<file path="config.mk">
export PLATFORM = ihp-sg13g2
export DESIGN_NAME = tsn_slot_timebase
export DESIGN_NICKNAME = d
export VERILOG_FILES = /design/src/rtl/tsn_slot_timebase.sv
export SDC_FILE = /design/constraint.sdc
export NUM_CORES = 1
export LEC_CHECK = 0
export CAP_MARGIN = 40
export CORE_UTILIZATION = 57
export CTS_CLUSTER_DIAMETER = 40
export DETAILED_ROUTE_END_ITERATION = 7
export DONT_BUFFER_PORTS = 1
export GPL_ROUTABILITY_DRIVEN = 0
export PLACE_DENSITY = 0.84
export SYNTH_ARGS = -nofsm -noshare
export SYNTH_HDL_FRONTEND = slang
export SYNTH_SLANG_ARGS = --single-unit
</file>
<file path="constraint.sdc">
create_clock -name clk -period 3.62 [get_ports clk]
set_clock_uncertainty 0.05 [all_clocks]
set_input_delay 0.362 -clock clk [delete_from_list [all_inputs] [get_ports clk]]
set_output_delay 0.362 -clock clk [all_outputs]
set_load 0.1 [all_outputs]
</file>
<file path="src/rtl/tsn_slot_timebase.sv">
// TSN test NIC slot/timestamp engine: GCL slot sequencing, prefetch reads,
// period config shadowing and run/hold/done test window control.
`timescale 1ns / 1ps
module tsn_slot_timebase #(
    parameter int TS_W     = 48,
    parameter int CYC_W    = 20,
    parameter int SID_W    = 9,
    parameter int GRP_W    = 4,
    parameter int PREFETCH = 3,
    parameter int HOLD_CYC = 125_000_100
) (
    input  logic                   clk,
    input  logic                   rst_n,
    input  logic [CYC_W-1:0]       cfg_slot_cyc,
    input  logic [SID_W:0]         cfg_num_slots,
    input  logic                   cfg_wr,
    input  logic                   test_start,
    input  logic                   test_stop,
    output logic                   slot_shift,
    output logic                   slot_pulse,
    output logic [SID_W-1:0]       slot_id,
    output logic [GRP_W-1:0]       grp_idx,
    output logic                   gcl_rd,
    output logic [SID_W-GRP_W-1:0] gcl_addr,
    output logic [31:0]            period_cnt,
    output logic [TS_W-1:0]        timestamp,
    output logic                   cnt_rst,
    output logic [1:0]             state
);

    localparam int HC_W = $clog2(HOLD_CYC + 1);

    localparam logic [CYC_W-1:0] MIN_CYC   = CYC_W'(PREFETCH + 1);
    localparam logic [CYC_W-1:0] LEAD      = CYC_W'(PREFETCH);
    localparam logic [CYC_W-1:0] ONE_C     = CYC_W'(1);
    localparam logic [SID_W:0]   MAX_SLOTS = {1'b1, {SID_W{1'b0}}};
    localparam logic [SID_W:0]   ONE_N     = {{SID_W{1'b0}}, 1'b1};
    localparam logic [SID_W-1:0] ONE_S     = {{(SID_W-1){1'b0}}, 1'b1};
    localparam logic [HC_W-1:0]  HOLD_LAST = HC_W'(HOLD_CYC - 1);
    localparam logic [HC_W-1:0]  ONE_H     = HC_W'(1);
    localparam logic [TS_W-1:0]  ONE_T     = TS_W'(1);

    typedef enum logic [1:0] {
        S_IDLE = 2'd0,
        S_RUN  = 2'd1,
        S_HOLD = 2'd2,
        S_DONE = 2'd3
    } state_t;

    state_t st_q, st_d;

    logic [CYC_W-1:0] act_cyc_q, act_cyc_d;
    logic [SID_W:0]   act_num_q, act_num_d;
    logic             pend_q, pend_d;
    logic [CYC_W-1:0] pend_cyc_q, pend_cyc_d;
    logic [SID_W:0]   pend_num_q, pend_num_d;

    logic [CYC_W-1:0] slot_cnt_q, slot_cnt_d;
    logic [SID_W-1:0] slot_id_d;
    logic             shift_d;
    logic             pulse_d;
    logic [31:0]      period_d;

    logic                   rd_d;
    logic [SID_W-GRP_W-1:0] addr_d;
    logic [SID_W-1:0]       nid;
    logic                   last_sid_d;

    logic [HC_W-1:0] hold_q, hold_d;
    logic [TS_W-1:0] ts_d;
    logic            cnt_rst_d;

    logic [CYC_W-1:0] cyc_in;
    logic [SID_W:0]   num_in;
    logic             in_run, last_cyc, last_sid;
    logic             wrap, idle_entry, apply;

    assign state   = st_q;
    assign grp_idx = slot_id[GRP_W-1:0];

    // Out-of-range config is clamped once, at capture time.
    assign cyc_in = (cfg_slot_cyc < MIN_CYC) ? MIN_CYC : cfg_slot_cyc;
    assign num_in = (cfg_num_slots == '0 || cfg_num_slots > MAX_SLOTS)
                  ? MAX_SLOTS : cfg_num_slots;

    assign in_run     = (st_q == S_RUN) && (st_d == S_RUN);
    assign last_cyc   = slot_cnt_q >= (act_cyc_q - ONE_C);
    assign last_sid   = {1'b0, slot_id} == (act_num_q - ONE_N);
    assign wrap       = in_run && last_cyc && last_sid;
    assign idle_entry = (st_d == S_IDLE) && (st_q != S_IDLE);
    assign apply      = wrap || idle_entry;

    always_comb begin : fsm_next
        st_d = st_q;
        unique case (st_q)
            S_IDLE: if (test_start) st_d = S_RUN;
            S_RUN: begin
                if (!test_start) st_d = test_stop ? S_HOLD : S_IDLE;
            end
            S_HOLD: begin
                if (test_start)              st_d = S_RUN;
                else if (hold_q == HOLD_LAST) st_d = S_DONE;
            end
            S_DONE: begin
                if (test_start)      st_d = S_RUN;
                else if (!test_stop) st_d = S_IDLE;
            end
            default: st_d = S_IDLE;
        endcase
    end

    always_comb begin : fsm_out
        cnt_rst_d = (st_d == S_IDLE) || (st_d == S_DONE);
        ts_d      = (st_d == S_IDLE || st_q == S_IDLE) ? '0 : timestamp + ONE_T;
        hold_d    = hold_q;
        if (st_q == S_HOLD && st_d == S_HOLD)
            hold_d = hold_q + ONE_H;
        else if (st_d == S_RUN || st_d == S_IDLE)
            hold_d = '0;
    end

    // A write landing on the apply cycle itself takes effect immediately.
    always_comb begin : cfg_next
        act_cyc_d  = act_cyc_q;
        act_num_d  = act_num_q;
        pend_d     = pend_q;
        pend_cyc_d = pend_cyc_q;
        pend_num_d = pend_num_q;
        if (apply && (cfg_wr || pend_q)) begin
            act_cyc_d = cfg_wr ? cyc_in : pend_cyc_q;
            act_num_d = cfg_wr ? num_in : pend_num_q;
            pend_d    = 1'b0;
        end else if (cfg_wr) begin
            if (st_q == S_IDLE) begin
                act_cyc_d = cyc_in;
                act_num_d = num_in;
            end else begin
                pend_cyc_d = cyc_in;
                pend_num_d = num_in;
                pend_d     = 1'b1;
            end
        end
    end

    always_comb begin : slot_next
        slot_cnt_d = slot_cnt_q;
        slot_id_d  = slot_id;
        shift_d    = slot_shift;
        period_d   = period_cnt;
        pulse_d    = 1'b0;
        if (st_d != S_RUN) begin
            slot_cnt_d = '0;
            slot_id_d  = '0;
            shift_d    = 1'b0;
            period_d   = '0;
        end else if (st_q == S_RUN) begin
            if (last_cyc) begin
                slot_cnt_d = '0;
                shift_d    = ~slot_shift;
                pulse_d    = 1'b1;
                if (last_sid) begin
                    slot_id_d = '0;
                    period_d  = period_cnt + 32'd1;
                end else begin
                    slot_id_d = slot_id + ONE_S;
                end
            end else begin
                slot_cnt_d = slot_cnt_q + ONE_C;
            end
        end
    end

    // Prefetch strobe is aligned to the registered slot_cnt/slot_id values.
    always_comb begin : gcl_next
        last_sid_d = {1'b0, slot_id_d} == (act_num_d - ONE_N);
        nid        = last_sid_d ? '0 : slot_id_d + ONE_S;
        rd_d       = (st_d == S_RUN)
                   && (slot_cnt_d == act_cyc_d - ONE_C - LEAD)
                   && ((&slot_id_d[GRP_W-1:0]) || last_sid_d);
        addr_d     = gcl_addr;
        if (st_d != S_RUN)
            addr_d = '0;
        else if (rd_d)
            addr_d = nid[SID_W-1:GRP_W];
    end

    always_ff @(posedge clk or negedge rst_n) begin
        if (!rst_n) begin
            st_q       <= S_IDLE;
            act_cyc_q  <= MIN_CYC;
            act_num_q  <= MAX_SLOTS;
            pend_q     <= 1'b0;
            pend_cyc_q <= '0;
            pend_num_q <= '0;
            slot_cnt_q <= '0;
            slot_id    <= '0;
            slot_shift <= 1'b0;
            slot_pulse <= 1'b0;
            period_cnt <= '0;
            gcl_rd     <= 1'b0;
            gcl_addr   <= '0;
            hold_q     <= '0;
            timestamp  <= '0;
            cnt_rst    <= 1'b1;
        end else begin
            st_q       <= st_d;
            act_cyc_q  <= act_cyc_d;
            act_num_q  <= act_num_d;
            pend_q     <= pend_d;
            pend_cyc_q <= pend_cyc_d;
            pend_num_q <= pend_num_d;
            slot_cnt_q <= slot_cnt_d;
            slot_id    <= slot_id_d;
            slot_shift <= shift_d;
            slot_pulse <= pulse_d;
            period_cnt <= period_d;
            gcl_rd     <= rd_d;
            gcl_addr   <= addr_d;
            hold_q     <= hold_d;
            timestamp  <= ts_d;
            cnt_rst    <= cnt_rst_d;
        end
    end

endmodule

</file>
==> reports/metrics.yaml, run 1 <==
status: "finished, violations left"
violations: "setup timing"
grt_use_total_pct: 10.8
ys_warn_count: 1
syn_to_final_growth_pct: 14.9
yosysSeqAreaShare_pct: 43.5
initial_utilization_pct: 57.8
drt-initial-drc-count: 943
dp_hpwl_um: 35200
register_area_um2: 10200
ant_nets: 0
finalMaxSlewViolations: 0
fmax_mhz: 271
vias_per_cell: 6.63
vdd_drop_max_uv: 6260
ios: 139
r2r-start: "act_cyc_q[2]$_DFF_PN1_"
grt_pass1_vias: 11228
tns_ns: -0.224
cts_tree: "done"
syn-instance-count: 1575
maxCapViolations: 0
cts_buffers: 48
routed_wirelength_um: 48300
drc: 0
min_path_type: "in -> reg"
p_leak_uw: 1.05
reg2reg_slack_ns: -0.07
clkSinkCount: 208
n_fill_cell: 1862
worstSetupStartpoint: "act_cyc_q[2]$_DFF_PN1_"
yosys_register_bits: 208
start_kind: "register"
nWellTaps: 0
syn-num-nets: 1610
die_h_um: 238
clk_pin_slew_ns: 0.03
htreeDepth: 3
diodes: 0
cp_slowest_cell: "a221oi_1"
antenna_found_initial: 0
tightestPinTransition_ns: 0.543
crit_top_cell: "buf_1"
die_w_um: 238
overflow: 0
post-route-util_pct: 66.4
path_cells: "buf_1, nand3_1, buf_4, mux2_1, a22oi_1, a221oi_1, o21ai_1, a221oi_1, buf_2, buf_1, a21o_2, buf_8, nand3_1, a22oi_1, buf_1, nand2_1, xor2_1, nand4_1, a221oi_1, buf_1, nand4_1, nor4_2, mux2_1"
hold_viol_final: 0
cp_data_required_time_ns: 3.75
first_pass_iters: 5
wl_per_cell_um: 27.2
dr_total_vias: 11789
cts-root-buf: "buf_8"
max_stage_delay_ns: 0.23
critPathKind: "reg -> reg"
whs_ns: 0.0955
end_kind: "register"
core_area_um2: 40600
place_ws_ns: -0.166
setup-violations-final: 5
fin_nets: 1789
worstPathArrival_ns: 3.82
synth_cell_type_count: 36
grt_pass1_wl_um: 75000
clockBufferDepth: 3
p_total_uw: 6830
syn_area_um2: 23500
drive_gt1_share_pct: 8.66
timing.final.crit_share_pct: 102
multi_input_area_um2: 11700
insertion_delay_ns: 0.30
grt_max_degree: 209
fp-row-count: 53
syn_avg_cell_area_um2: 14.9
pwr_density_cell_nw_per_um2: 253
fanout_violations: 0
setup_ws_ns: -0.0679
rsz0062_at_grt: "true"
crit_fanout: 8
dieArea_um2: 56600
post-route-min-period_ns: 3.69
hold_start: "test_start"
slew_headroom_pct: 78.3
numPortBuffers: 0
ys.flop_type: "dfrbpq_1"
==> worst max-delay path, delay by kind of cell, from the launching register on <==
family          cells  cell delay, ns
simple gates        6            0.82
buf+inv             7            0.83
compound gates      7            1.17
xor+xnor            1            0.13
flops               1            0.22
mux                 2            0.37
==> where the power goes <==
| group | internal (uW) | total, uW | switching, uW |
|---|---|---|---|
| sequential | 3270 | 3340 | 73.8 |
| combinational | 269 | 657 | 388 |
| clock | 1990 | 2830 | 844 |
| total | 5520 | 6830 | 1310 |
==> stage by stage <==
| step | area, um2 | std cells |
|---|---|---|
| floorplan | 23500 | 1575 |
| global placement | 23900 | 1652 |
| detailed placement | 24000 | 1656 |
| CTS | 26500 | 1744 |
| global route | 26900 | 1779 |
| finish | 26900 | 1779 |
==> what timing repair did <==
item	CTS	global route
setup endpoints to repair	6	8
hold buffers	0	0
setup buffers	13	37
gates cloned	0	0
gates resized for setup	8	36
pin swaps	12	50
==> path summary, 6_finish.rpt <==
| path | end | cells after the start |
|---|---|---|
| hold / removal | state[1]$_DFF_PN0_ | 1 |
| setup reg to reg | gcl_addr[2]$_DFFE_PN0P_ | 23 |
| hold reg to reg | pend_cyc_q[11]$_DFFE_PN0P_ | 2 |
| setup / recovery | gcl_addr[2]$_DFFE_PN0P_ | 23 |
| min in group asynchronous | slot_id[6]$_DFF_PN0_ | 0 |
| max in group asynchronous | timestamp[19]$_DFF_PN0_ | 0 |
==> routing by layer <==
layer   vias up  GRT usage, %  routed length [um]
Metal4        6        0.0381                2610
Metal3      454          16.3               20700
Metal1     5898             -                   -
Metal2     5431          28.1               25000
Metal5        -             0                  25
==> layout by cell type, fill, tap and decap left out, types with 40 or more instances in the layout <==
cell type  count
a21oi_1       55
and2_1        50
buf_1        213
buf_16        42
dfrbpq_1     206
inv_1        108
nand2_1      126
nand2b_1      45
nand3_1       71
nand4_1       40
nor2_1       172
o21ai_1      130
xnor2_1       77
xor2_1        50
==> synth_stat cells, types with 8 or more instances <==
| master | instances | area share [%] |
|---|---|---|
| dfrbpq_1 | 208 | 43 |
| and2_1 | 51 | 2.0 |
| nand3b_1 | 20 | 1.1 |
| a221oi_1 | 26 | 1.6 |
| a21o_1 | 21 | 1.1 |
| a22oi_1 | 39 | 1.8 |
| nor4_1 | 20 | 0.93 |
| xnor2_1 | 77 | 4.8 |
| buf_2 | 19 | 0.73 |
| o21ai_1 | 130 | 5.0 |
| or2_1 | 18 | 0.70 |
| nand4_1 | 40 | 1.9 |
| or3_1 | 8 | 0.43 |
| mux2_1 | 36 | 2.8 |
| nor3_1 | 35 | 1.4 |
| nor2b_1 | 21 | 0.81 |
| nor2_1 | 177 | 5.5 |
| inv_1 | 103 | 2.4 |
| nand3_1 | 71 | 2.7 |
| xor2_1 | 50 | 3.1 |
| buf_1 | 92 | 2.8 |
| buf_4 | 12 | 0.74 |
| nand2b_1 | 46 | 1.8 |
| and4_1 | 26 | 1.6 |
| nand2_1 | 129 | 4.0 |
| and3_1 | 16 | 0.87 |
| a21oi_1 | 56 | 2.2 |
==> area by class of cell <==
class                   count  share of cell area (%)
multi-input cells        1138                    43.4
repair buffers            255                    7.82
flip-flops and latches    208                    37.8
clock buffers              56                    8.30
clock inverters            19                   0.525
inverters                 103                    2.09
==> registers in the layout (all words and copies together) (netlist names) <==
register	count
act_cyc_q	20
act_num_q	10
cnt_rst	1
gcl_addr	5
gcl_rd	1
hold_q	27
pend_cyc_q	20
pend_num_q	10
pend_q	1
period_cnt	32
slot_cnt_q	20
slot_id	9
slot_pulse	1
slot_shift	1
state	2
timestamp	48
==> logic make-up after synthesis <==
kind of cell | Yosys count | synth area share [%]
AO/OA/AOI/OAI | 274 | 11.9
XOR/XNOR | 127 | 7.86
buffers and inverters | 229 | 7.02
flip-flops | 208 | 43.5
multiplexers | 36 | 2.79
AND/OR/NAND/NOR | 701 | 27.0
Note: power is estimated with default switching activity, not from simulation.
==> inputs of run 2 (changes only) <==
--- a/config.mk
+++ b/config.mk
@@ -11,7 +11,9 @@
 export DETAILED_ROUTE_END_ITERATION = 7
 export DONT_BUFFER_PORTS = 1
 export GPL_ROUTABILITY_DRIVEN = 0
+export MAX_ROUTING_LAYER = Metal4
 export PLACE_DENSITY = 0.84
+export RECOVER_POWER = 50
 export SYNTH_ARGS = -nofsm -noshare
 export SYNTH_HDL_FRONTEND = slang
 export SYNTH_SLANG_ARGS = --single-unit
==> run 2 against run 1 <==
Net effect:
- largest power group unchanged
- the run still ends with setup timing unresolved
- worst hold slack got worse by 0.0040 ns
- wire length fell by 0.81%
- combinational power fell by 2%
- total power barely moved
- first-iteration DRC count rose by 6.7%
==> reports/metrics.yaml, run 2 (synthesis results as in run 1) <==
rsz0062_at_grt: "true"
core_area_um2: 40600
setup_ws_ns: -0.0764
end_kind: "register"
post-route-min-period_ns: 3.70
path_cells: "buf_1, nand3_1, buf_2, mux2_1, a22oi_1, a221oi_1, o21ai_1, a221oi_1, buf_2, buf_1, a21o_2, buf_8, nand3_1, a22oi_1, nand4_1, buf_2, buf_8, or3_1, a221oi_1, a221oi_1, buf_4, nor4_2, mux2_1"
vdd_drop_max_uv: 6280
worstPathArrival_ns: 3.83
pwr_density_cell_nw_per_um2: 254
layout_commonest_cell: "buf_1"
status: "finished, violations left"
critPathKind: "reg -> reg"
largest_register_ffs: 48
reg_top3: "timestamp x48, period_cnt x32, hold_q x27"
maxCapViolations: 0
clk_pin_slew_ns: 0.03
drt-initial-drc-count: 1006
start_kind: "register"
die_w_um: 238
syn_to_final_growth_pct: 14.5
r2r-start: "act_cyc_q[2]$_DFF_PN1_"
wl_per_cell_um: 27.0
violations: "setup timing"
clkSinkCount: 208
whs_ns: 0.0915
setup-violations-final: 6
tightestPinTransition_ns: 0.541
slew_headroom_pct: 78.4
fp-row-count: 53
clockBufferDepth: 3
cts_buffers: 48
fmax_mhz: 271
max_stage_delay_ns: 0.23
cts_tree: "done"
fin_nets: 1784
cts_hold_buf: 0
path_buf_inv: 8
initial_utilization_pct: 57.8
p_leak_uw: 1.05
place_ws_ns: -0.166
hold_viol_final: 0
postPlaceCellArea_um2: 24000
stdcell_area_um2: 26900
hold_depth: 1
nWellTaps: 0
crit_fanout: 8
cp_slowest_cell: "nor4_2"
grt_use_total_pct: 14.9
reg2reg_depth: 23
ios: 139
vias_per_cell: 6.63
htreeDepth: 3
first_pass_iters: 5
drive_gt1_share_pct: 8.23
finalMaxSlewViolations: 0
routed_wirelength_um: 47900
dieArea_um2: 56600
overflow: 0
layout_common_cells: "buf_1, dfrbpq_1, nor2_1"
hold_end: "state[1]$_DFF_PN0_"
r2r-end: "gcl_addr[2]$_DFFE_PN0P_"
grt_pass1_vias: 11278
cp_data_required_time_ns: 3.76
drc: 0
insertion_delay_ns: 0.31
grt_pass1_wl_um: 75300
antenna_found_initial: 0
cts-root-buf: "buf_8"
crit_family: "compound AO/OA/AOI/OAI gates"
top_register: "timestamp"
hold_start: "test_start"
reg2reg_slack_ns: -0.08
die_h_um: 238
fanout_violations: 0
dp_hpwl_um: 35200
ant_nets: 0
crit_top_cell: "a221oi_1"
diodes: 0
grt_max_degree: 209
dr_total_vias: 11766
min_path_type: "in -> reg"
numPortBuffers: 0
timing.final.crit_share_pct: 102
==> run 2: changes by cell type in the layout (fill, tap and decap cells not counted), sizes merged <==
| cell | change |
|---|---|
| buf | -5 |
==> run 2: layout make-up <==
class                           count  area [um2]
Timing Repair Buffer              250        2040
Sequential cell                   208       10200
Clock buffer                       56        2240
Fill cell                        1867       13700
Inverter                          103         561
Clock inverter                     19         142
Multi-Input combinational cell   1138       11700
==> run 2: worst max path at each step <==
stage                                      start                       to  depth (start not counted)
after global routing      act_cyc_q[5]$_DFF_PN0_  gcl_addr[2]$_DFFE_PN0P_                         24
after CTS                 act_cyc_q[3]$_DFF_PN0_  gcl_addr[3]$_DFFE_PN0P_                         24
after floorplan             slot_id[0]$_DFF_PN0_  gcl_addr[0]$_DFFE_PN0P_                         22
after global placement    act_cyc_q[0]$_DFF_PN0_  gcl_addr[2]$_DFFE_PN0P_                         22
final                     act_cyc_q[2]$_DFF_PN1_  gcl_addr[2]$_DFFE_PN0P_                         23
after detailed placement  act_cyc_q[0]$_DFF_PN0_  gcl_addr[2]$_DFFE_PN0P_                         22
==> run 2: what timing repair did <==
action / in CTS / in global routing
gates resized for setup: 8 / 26
endpoints found under the hold margin: 0 / 0
pin swaps: 12 / 40
setup buffers: 13 / 30
endpoints found under the setup margin: 6 / 8
==> run 2: layer usage <==
metal	wire length, um	global-route usage, %
Metal2	24800	28.0
Metal3	20600	16.4
Metal4	2490	0.0837
Metal5	0	-
==> run 2: report_power, final <==
group          switching, uW  internal [uW]
Combinational            382            265
Sequential              74.3           3270
Clock                    848           1990
Total                   1300           5520
==> run 2: metrics by stage <==
step | utilization, % | total power [uW] | TNS, ns | cells
2_1_floorplan | - | 3810 | 0 | 1575
3_3_place_gp | 59.0 | 3940 | -0.0353 | 1652
3_5_place_dp | 59.2 | 3970 | -0.637 | 1656
4_1_cts | 65.4 | 6790 | 0 | 1744
5_1_grt | 66.2 | 6990 | -1.77 | 1774
6_report | 66.2 | 6820 | -0.437 | 1774
==> inputs of run 3 (changes only) <==
--- a/config.mk
+++ b/config.mk
@@ -5,14 +5,14 @@
 export SDC_FILE = /design/constraint.sdc
 export NUM_CORES = 1
 export LEC_CHECK = 0
+export BUFFER_PORTS_ARGS = -buffer_cell sg13g2_buf_2
 export CAP_MARGIN = 40
 export CORE_UTILIZATION = 57
 export CTS_CLUSTER_DIAMETER = 40
 export DETAILED_ROUTE_END_ITERATION = 7
-export DONT_BUFFER_PORTS = 1
 export GPL_ROUTABILITY_DRIVEN = 0
 export MAX_ROUTING_LAYER = Metal4
-export PLACE_DENSITY = 0.84
+export PLACE_DENSITY = 0.79
 export RECOVER_POWER = 50
 export SYNTH_ARGS = -nofsm -noshare
 export SYNTH_HDL_FRONTEND = slang
==> constraint.sdc (replaced) <==
create_clock -name clk -period 3.62 [get_ports clk]
set_clock_uncertainty 0.05 [all_clocks]
set_input_delay 0.724 -clock clk [delete_from_list [all_inputs] [get_ports clk]]
set_output_delay 0.724 -clock clk [all_outputs]
set_load 0.1 [all_outputs]
==> run 3 against run 2 <==
Net effect:
- the run still ends with setup timing unresolved
- flip-flop and latch count unchanged
- critical path depth shrank 2
- via count up 3.3%
- sequential power about the same
- clock-buffer cell count up 15
- cell area grew 5.0%
- non-clock buffer count grew 83
- global-route usage increased by 0.61 points
==> reports/metrics.yaml, run 3 (synthesis results as in run 1) <==
status: "finished, violations left"
violations: "setup timing"
fp-row-count: 53
timing.final.crit_share_pct: 101
pwr_density_cell_nw_per_um2: 268
n_fill_cell: 1875
start_kind: "register"
grt_max_degree: 9
cts-root-buf: "buf_8"
die_h_um: 238
critPathKind: "reg -> reg"
post-route-min-period_ns: 3.64
finalMaxSlewViolations: 0
fin_nets: 1871
stdcell_area_um2: 28200
numPortBuffers: 138
vdd_drop_max_uv: 8620
fmax_mhz: 275
largest_register_ffs: 48
placed_cells: 1746
postPlaceCellArea_um2: 24800
drc: 0
drive_gt1_share_pct: 12.0
reg_top3: "timestamp x48, period_cnt x32, hold_q x27"
rsz0062_at_grt: "true"
dieArea_um2: 56600
cp_data_required_time_ns: 3.76
fanout_violations: 0
core_area_um2: 40600
wl_per_cell_um: 26.6
vias_per_cell: 6.49
setup-violations-final: 3
dp_hpwl_um: 37900
crit_fanout: 8
slew_headroom_pct: 82.3
setup_ws_ns: -0.0200
dr_total_vias: 12156
grt_use_total_pct: 15.6
insertion_delay_ns: 0.31
first_pass_iters: 6
grt_pass1_vias: 11801
end_kind: "register"
clk_pin_slew_ns: 0.02
syn_to_final_growth_pct: 20.3
final_cells: 1872
min_path_type: "reg -> reg"
ant_nets: 0
clkSinkCount: 208
drt-initial-drc-count: 964
htreeDepth: 3
diodes: 0
cts_hold_buf: 0
tns_ns: -0.0405
layout_common_cells: "buf_1, dfrbpq_1, nor2_1"
cts_buffers: 52
antenna_found_initial: 0
overflow: 0
worstPathArrival_ns: 3.78
tightestPinTransition_ns: 0.443
layout_commonest_cell: "buf_1"
die_w_um: 238
initial_utilization_pct: 57.8
nWellTaps: 0
clockBufferDepth: 3
ios: 139
routed_wirelength_um: 49800
grt_pass1_wl_um: 78200
hold_viol_final: 0
top_register: "timestamp"
p_leak_uw: 0.974
cts_tree: "done"
maxCapViolations: 0
run 3: layer usage:
metal | vias up | global-route usage (%) | part of all wire, % | wire length [um]
Metal1 | 6079 | - | - | -
Metal2 | 5655 | 28.8 | 52 | 25900
Metal3 | 422 | 17.3 | 43 | 21600
Metal4 | 0 | 0.0457 | 4.5 | 2260
Metal5 | - | - | 0 | 0
run 3: layout make-up:
type                            instances  area, um2  share of cell area [%]
Inverter                              103        562                    1.99
Multi-Input combinational cell       1138      11700                    41.5
Clock inverter                         19        143                   0.508
Sequential cell                       208      10200                    36.1
Timing Repair Buffer                  333       2690                    9.52
Clock buffer                           71       2920                    10.3
run 3: power by group:
group,internal [uW],switching [uW],total [uW]
logic,266,419,685
clock network,2580,956,3540
registers,3270,80.7,3350
run 3: stage by stage:
stage	setup WS, ns	util, %	total power (uW)	hold WS, ns
CTS	0.00793	69.1	7550	0.238
global route	-0.210	69.5	7750	0.246
detailed placement	-0.228	61.2	4010	0.229
global placement	-0.110	61.2	3990	0.223
floorplan	0.129	-	3810	0.213
finish	-0.0200	69.5	7570	0.233
run 3: final timing paths:
check                                           from                         to  slack, ns  cells past startpoint
min                        pend_num_q[5]$_DFFE_PN0P_  pend_num_q[5]$_DFFE_PN0P_       0.23                      2
min reg2reg                pend_num_q[5]$_DFFE_PN0P_  pend_num_q[5]$_DFFE_PN0P_       0.23                      2
max in group asynchronous                      rst_n    timestamp[46]$_DFF_PN0_       1.83                      5
min in group asynchronous                      rst_n     hold_q[13]$_DFFE_PN0P_       0.71                      1
max                          act_cyc_q[11]$_DFF_PN0_    gcl_addr[2]$_DFFE_PN0P_      -0.02                     21
max reg2reg                  act_cyc_q[11]$_DFF_PN0_    gcl_addr[2]$_DFFE_PN0P_      -0.02                     21
run 3: repair_timing:
action,CTS,global route
setup buffers,13,23
resized for setup,8,33
endpoints found under the setup margin,6,6
pin swaps,19,37
run 3: critical path, stage by stage, from the launching register on:
cell and delay [ns]:
dfrbpq_1 0.24, nor4_2 0.18, and3_1 0.17, and3_2 0.21, mux2_1 0.18, a221oi_1 0.15, and4_1 0.24, a221oi_1 0.11
buf_2 0.12, a21oi_2 0.16, nor2_2 0.15, a221oi_1 0.20, buf_2 0.13, xnor2_1 0.10, mux2_1 0.19, or4_1 0.22
a221oi_1 0.10, buf_2 0.13, nor2_2 0.05, nor4_2 0.16, buf_2 0.13, mux2_1 0.16
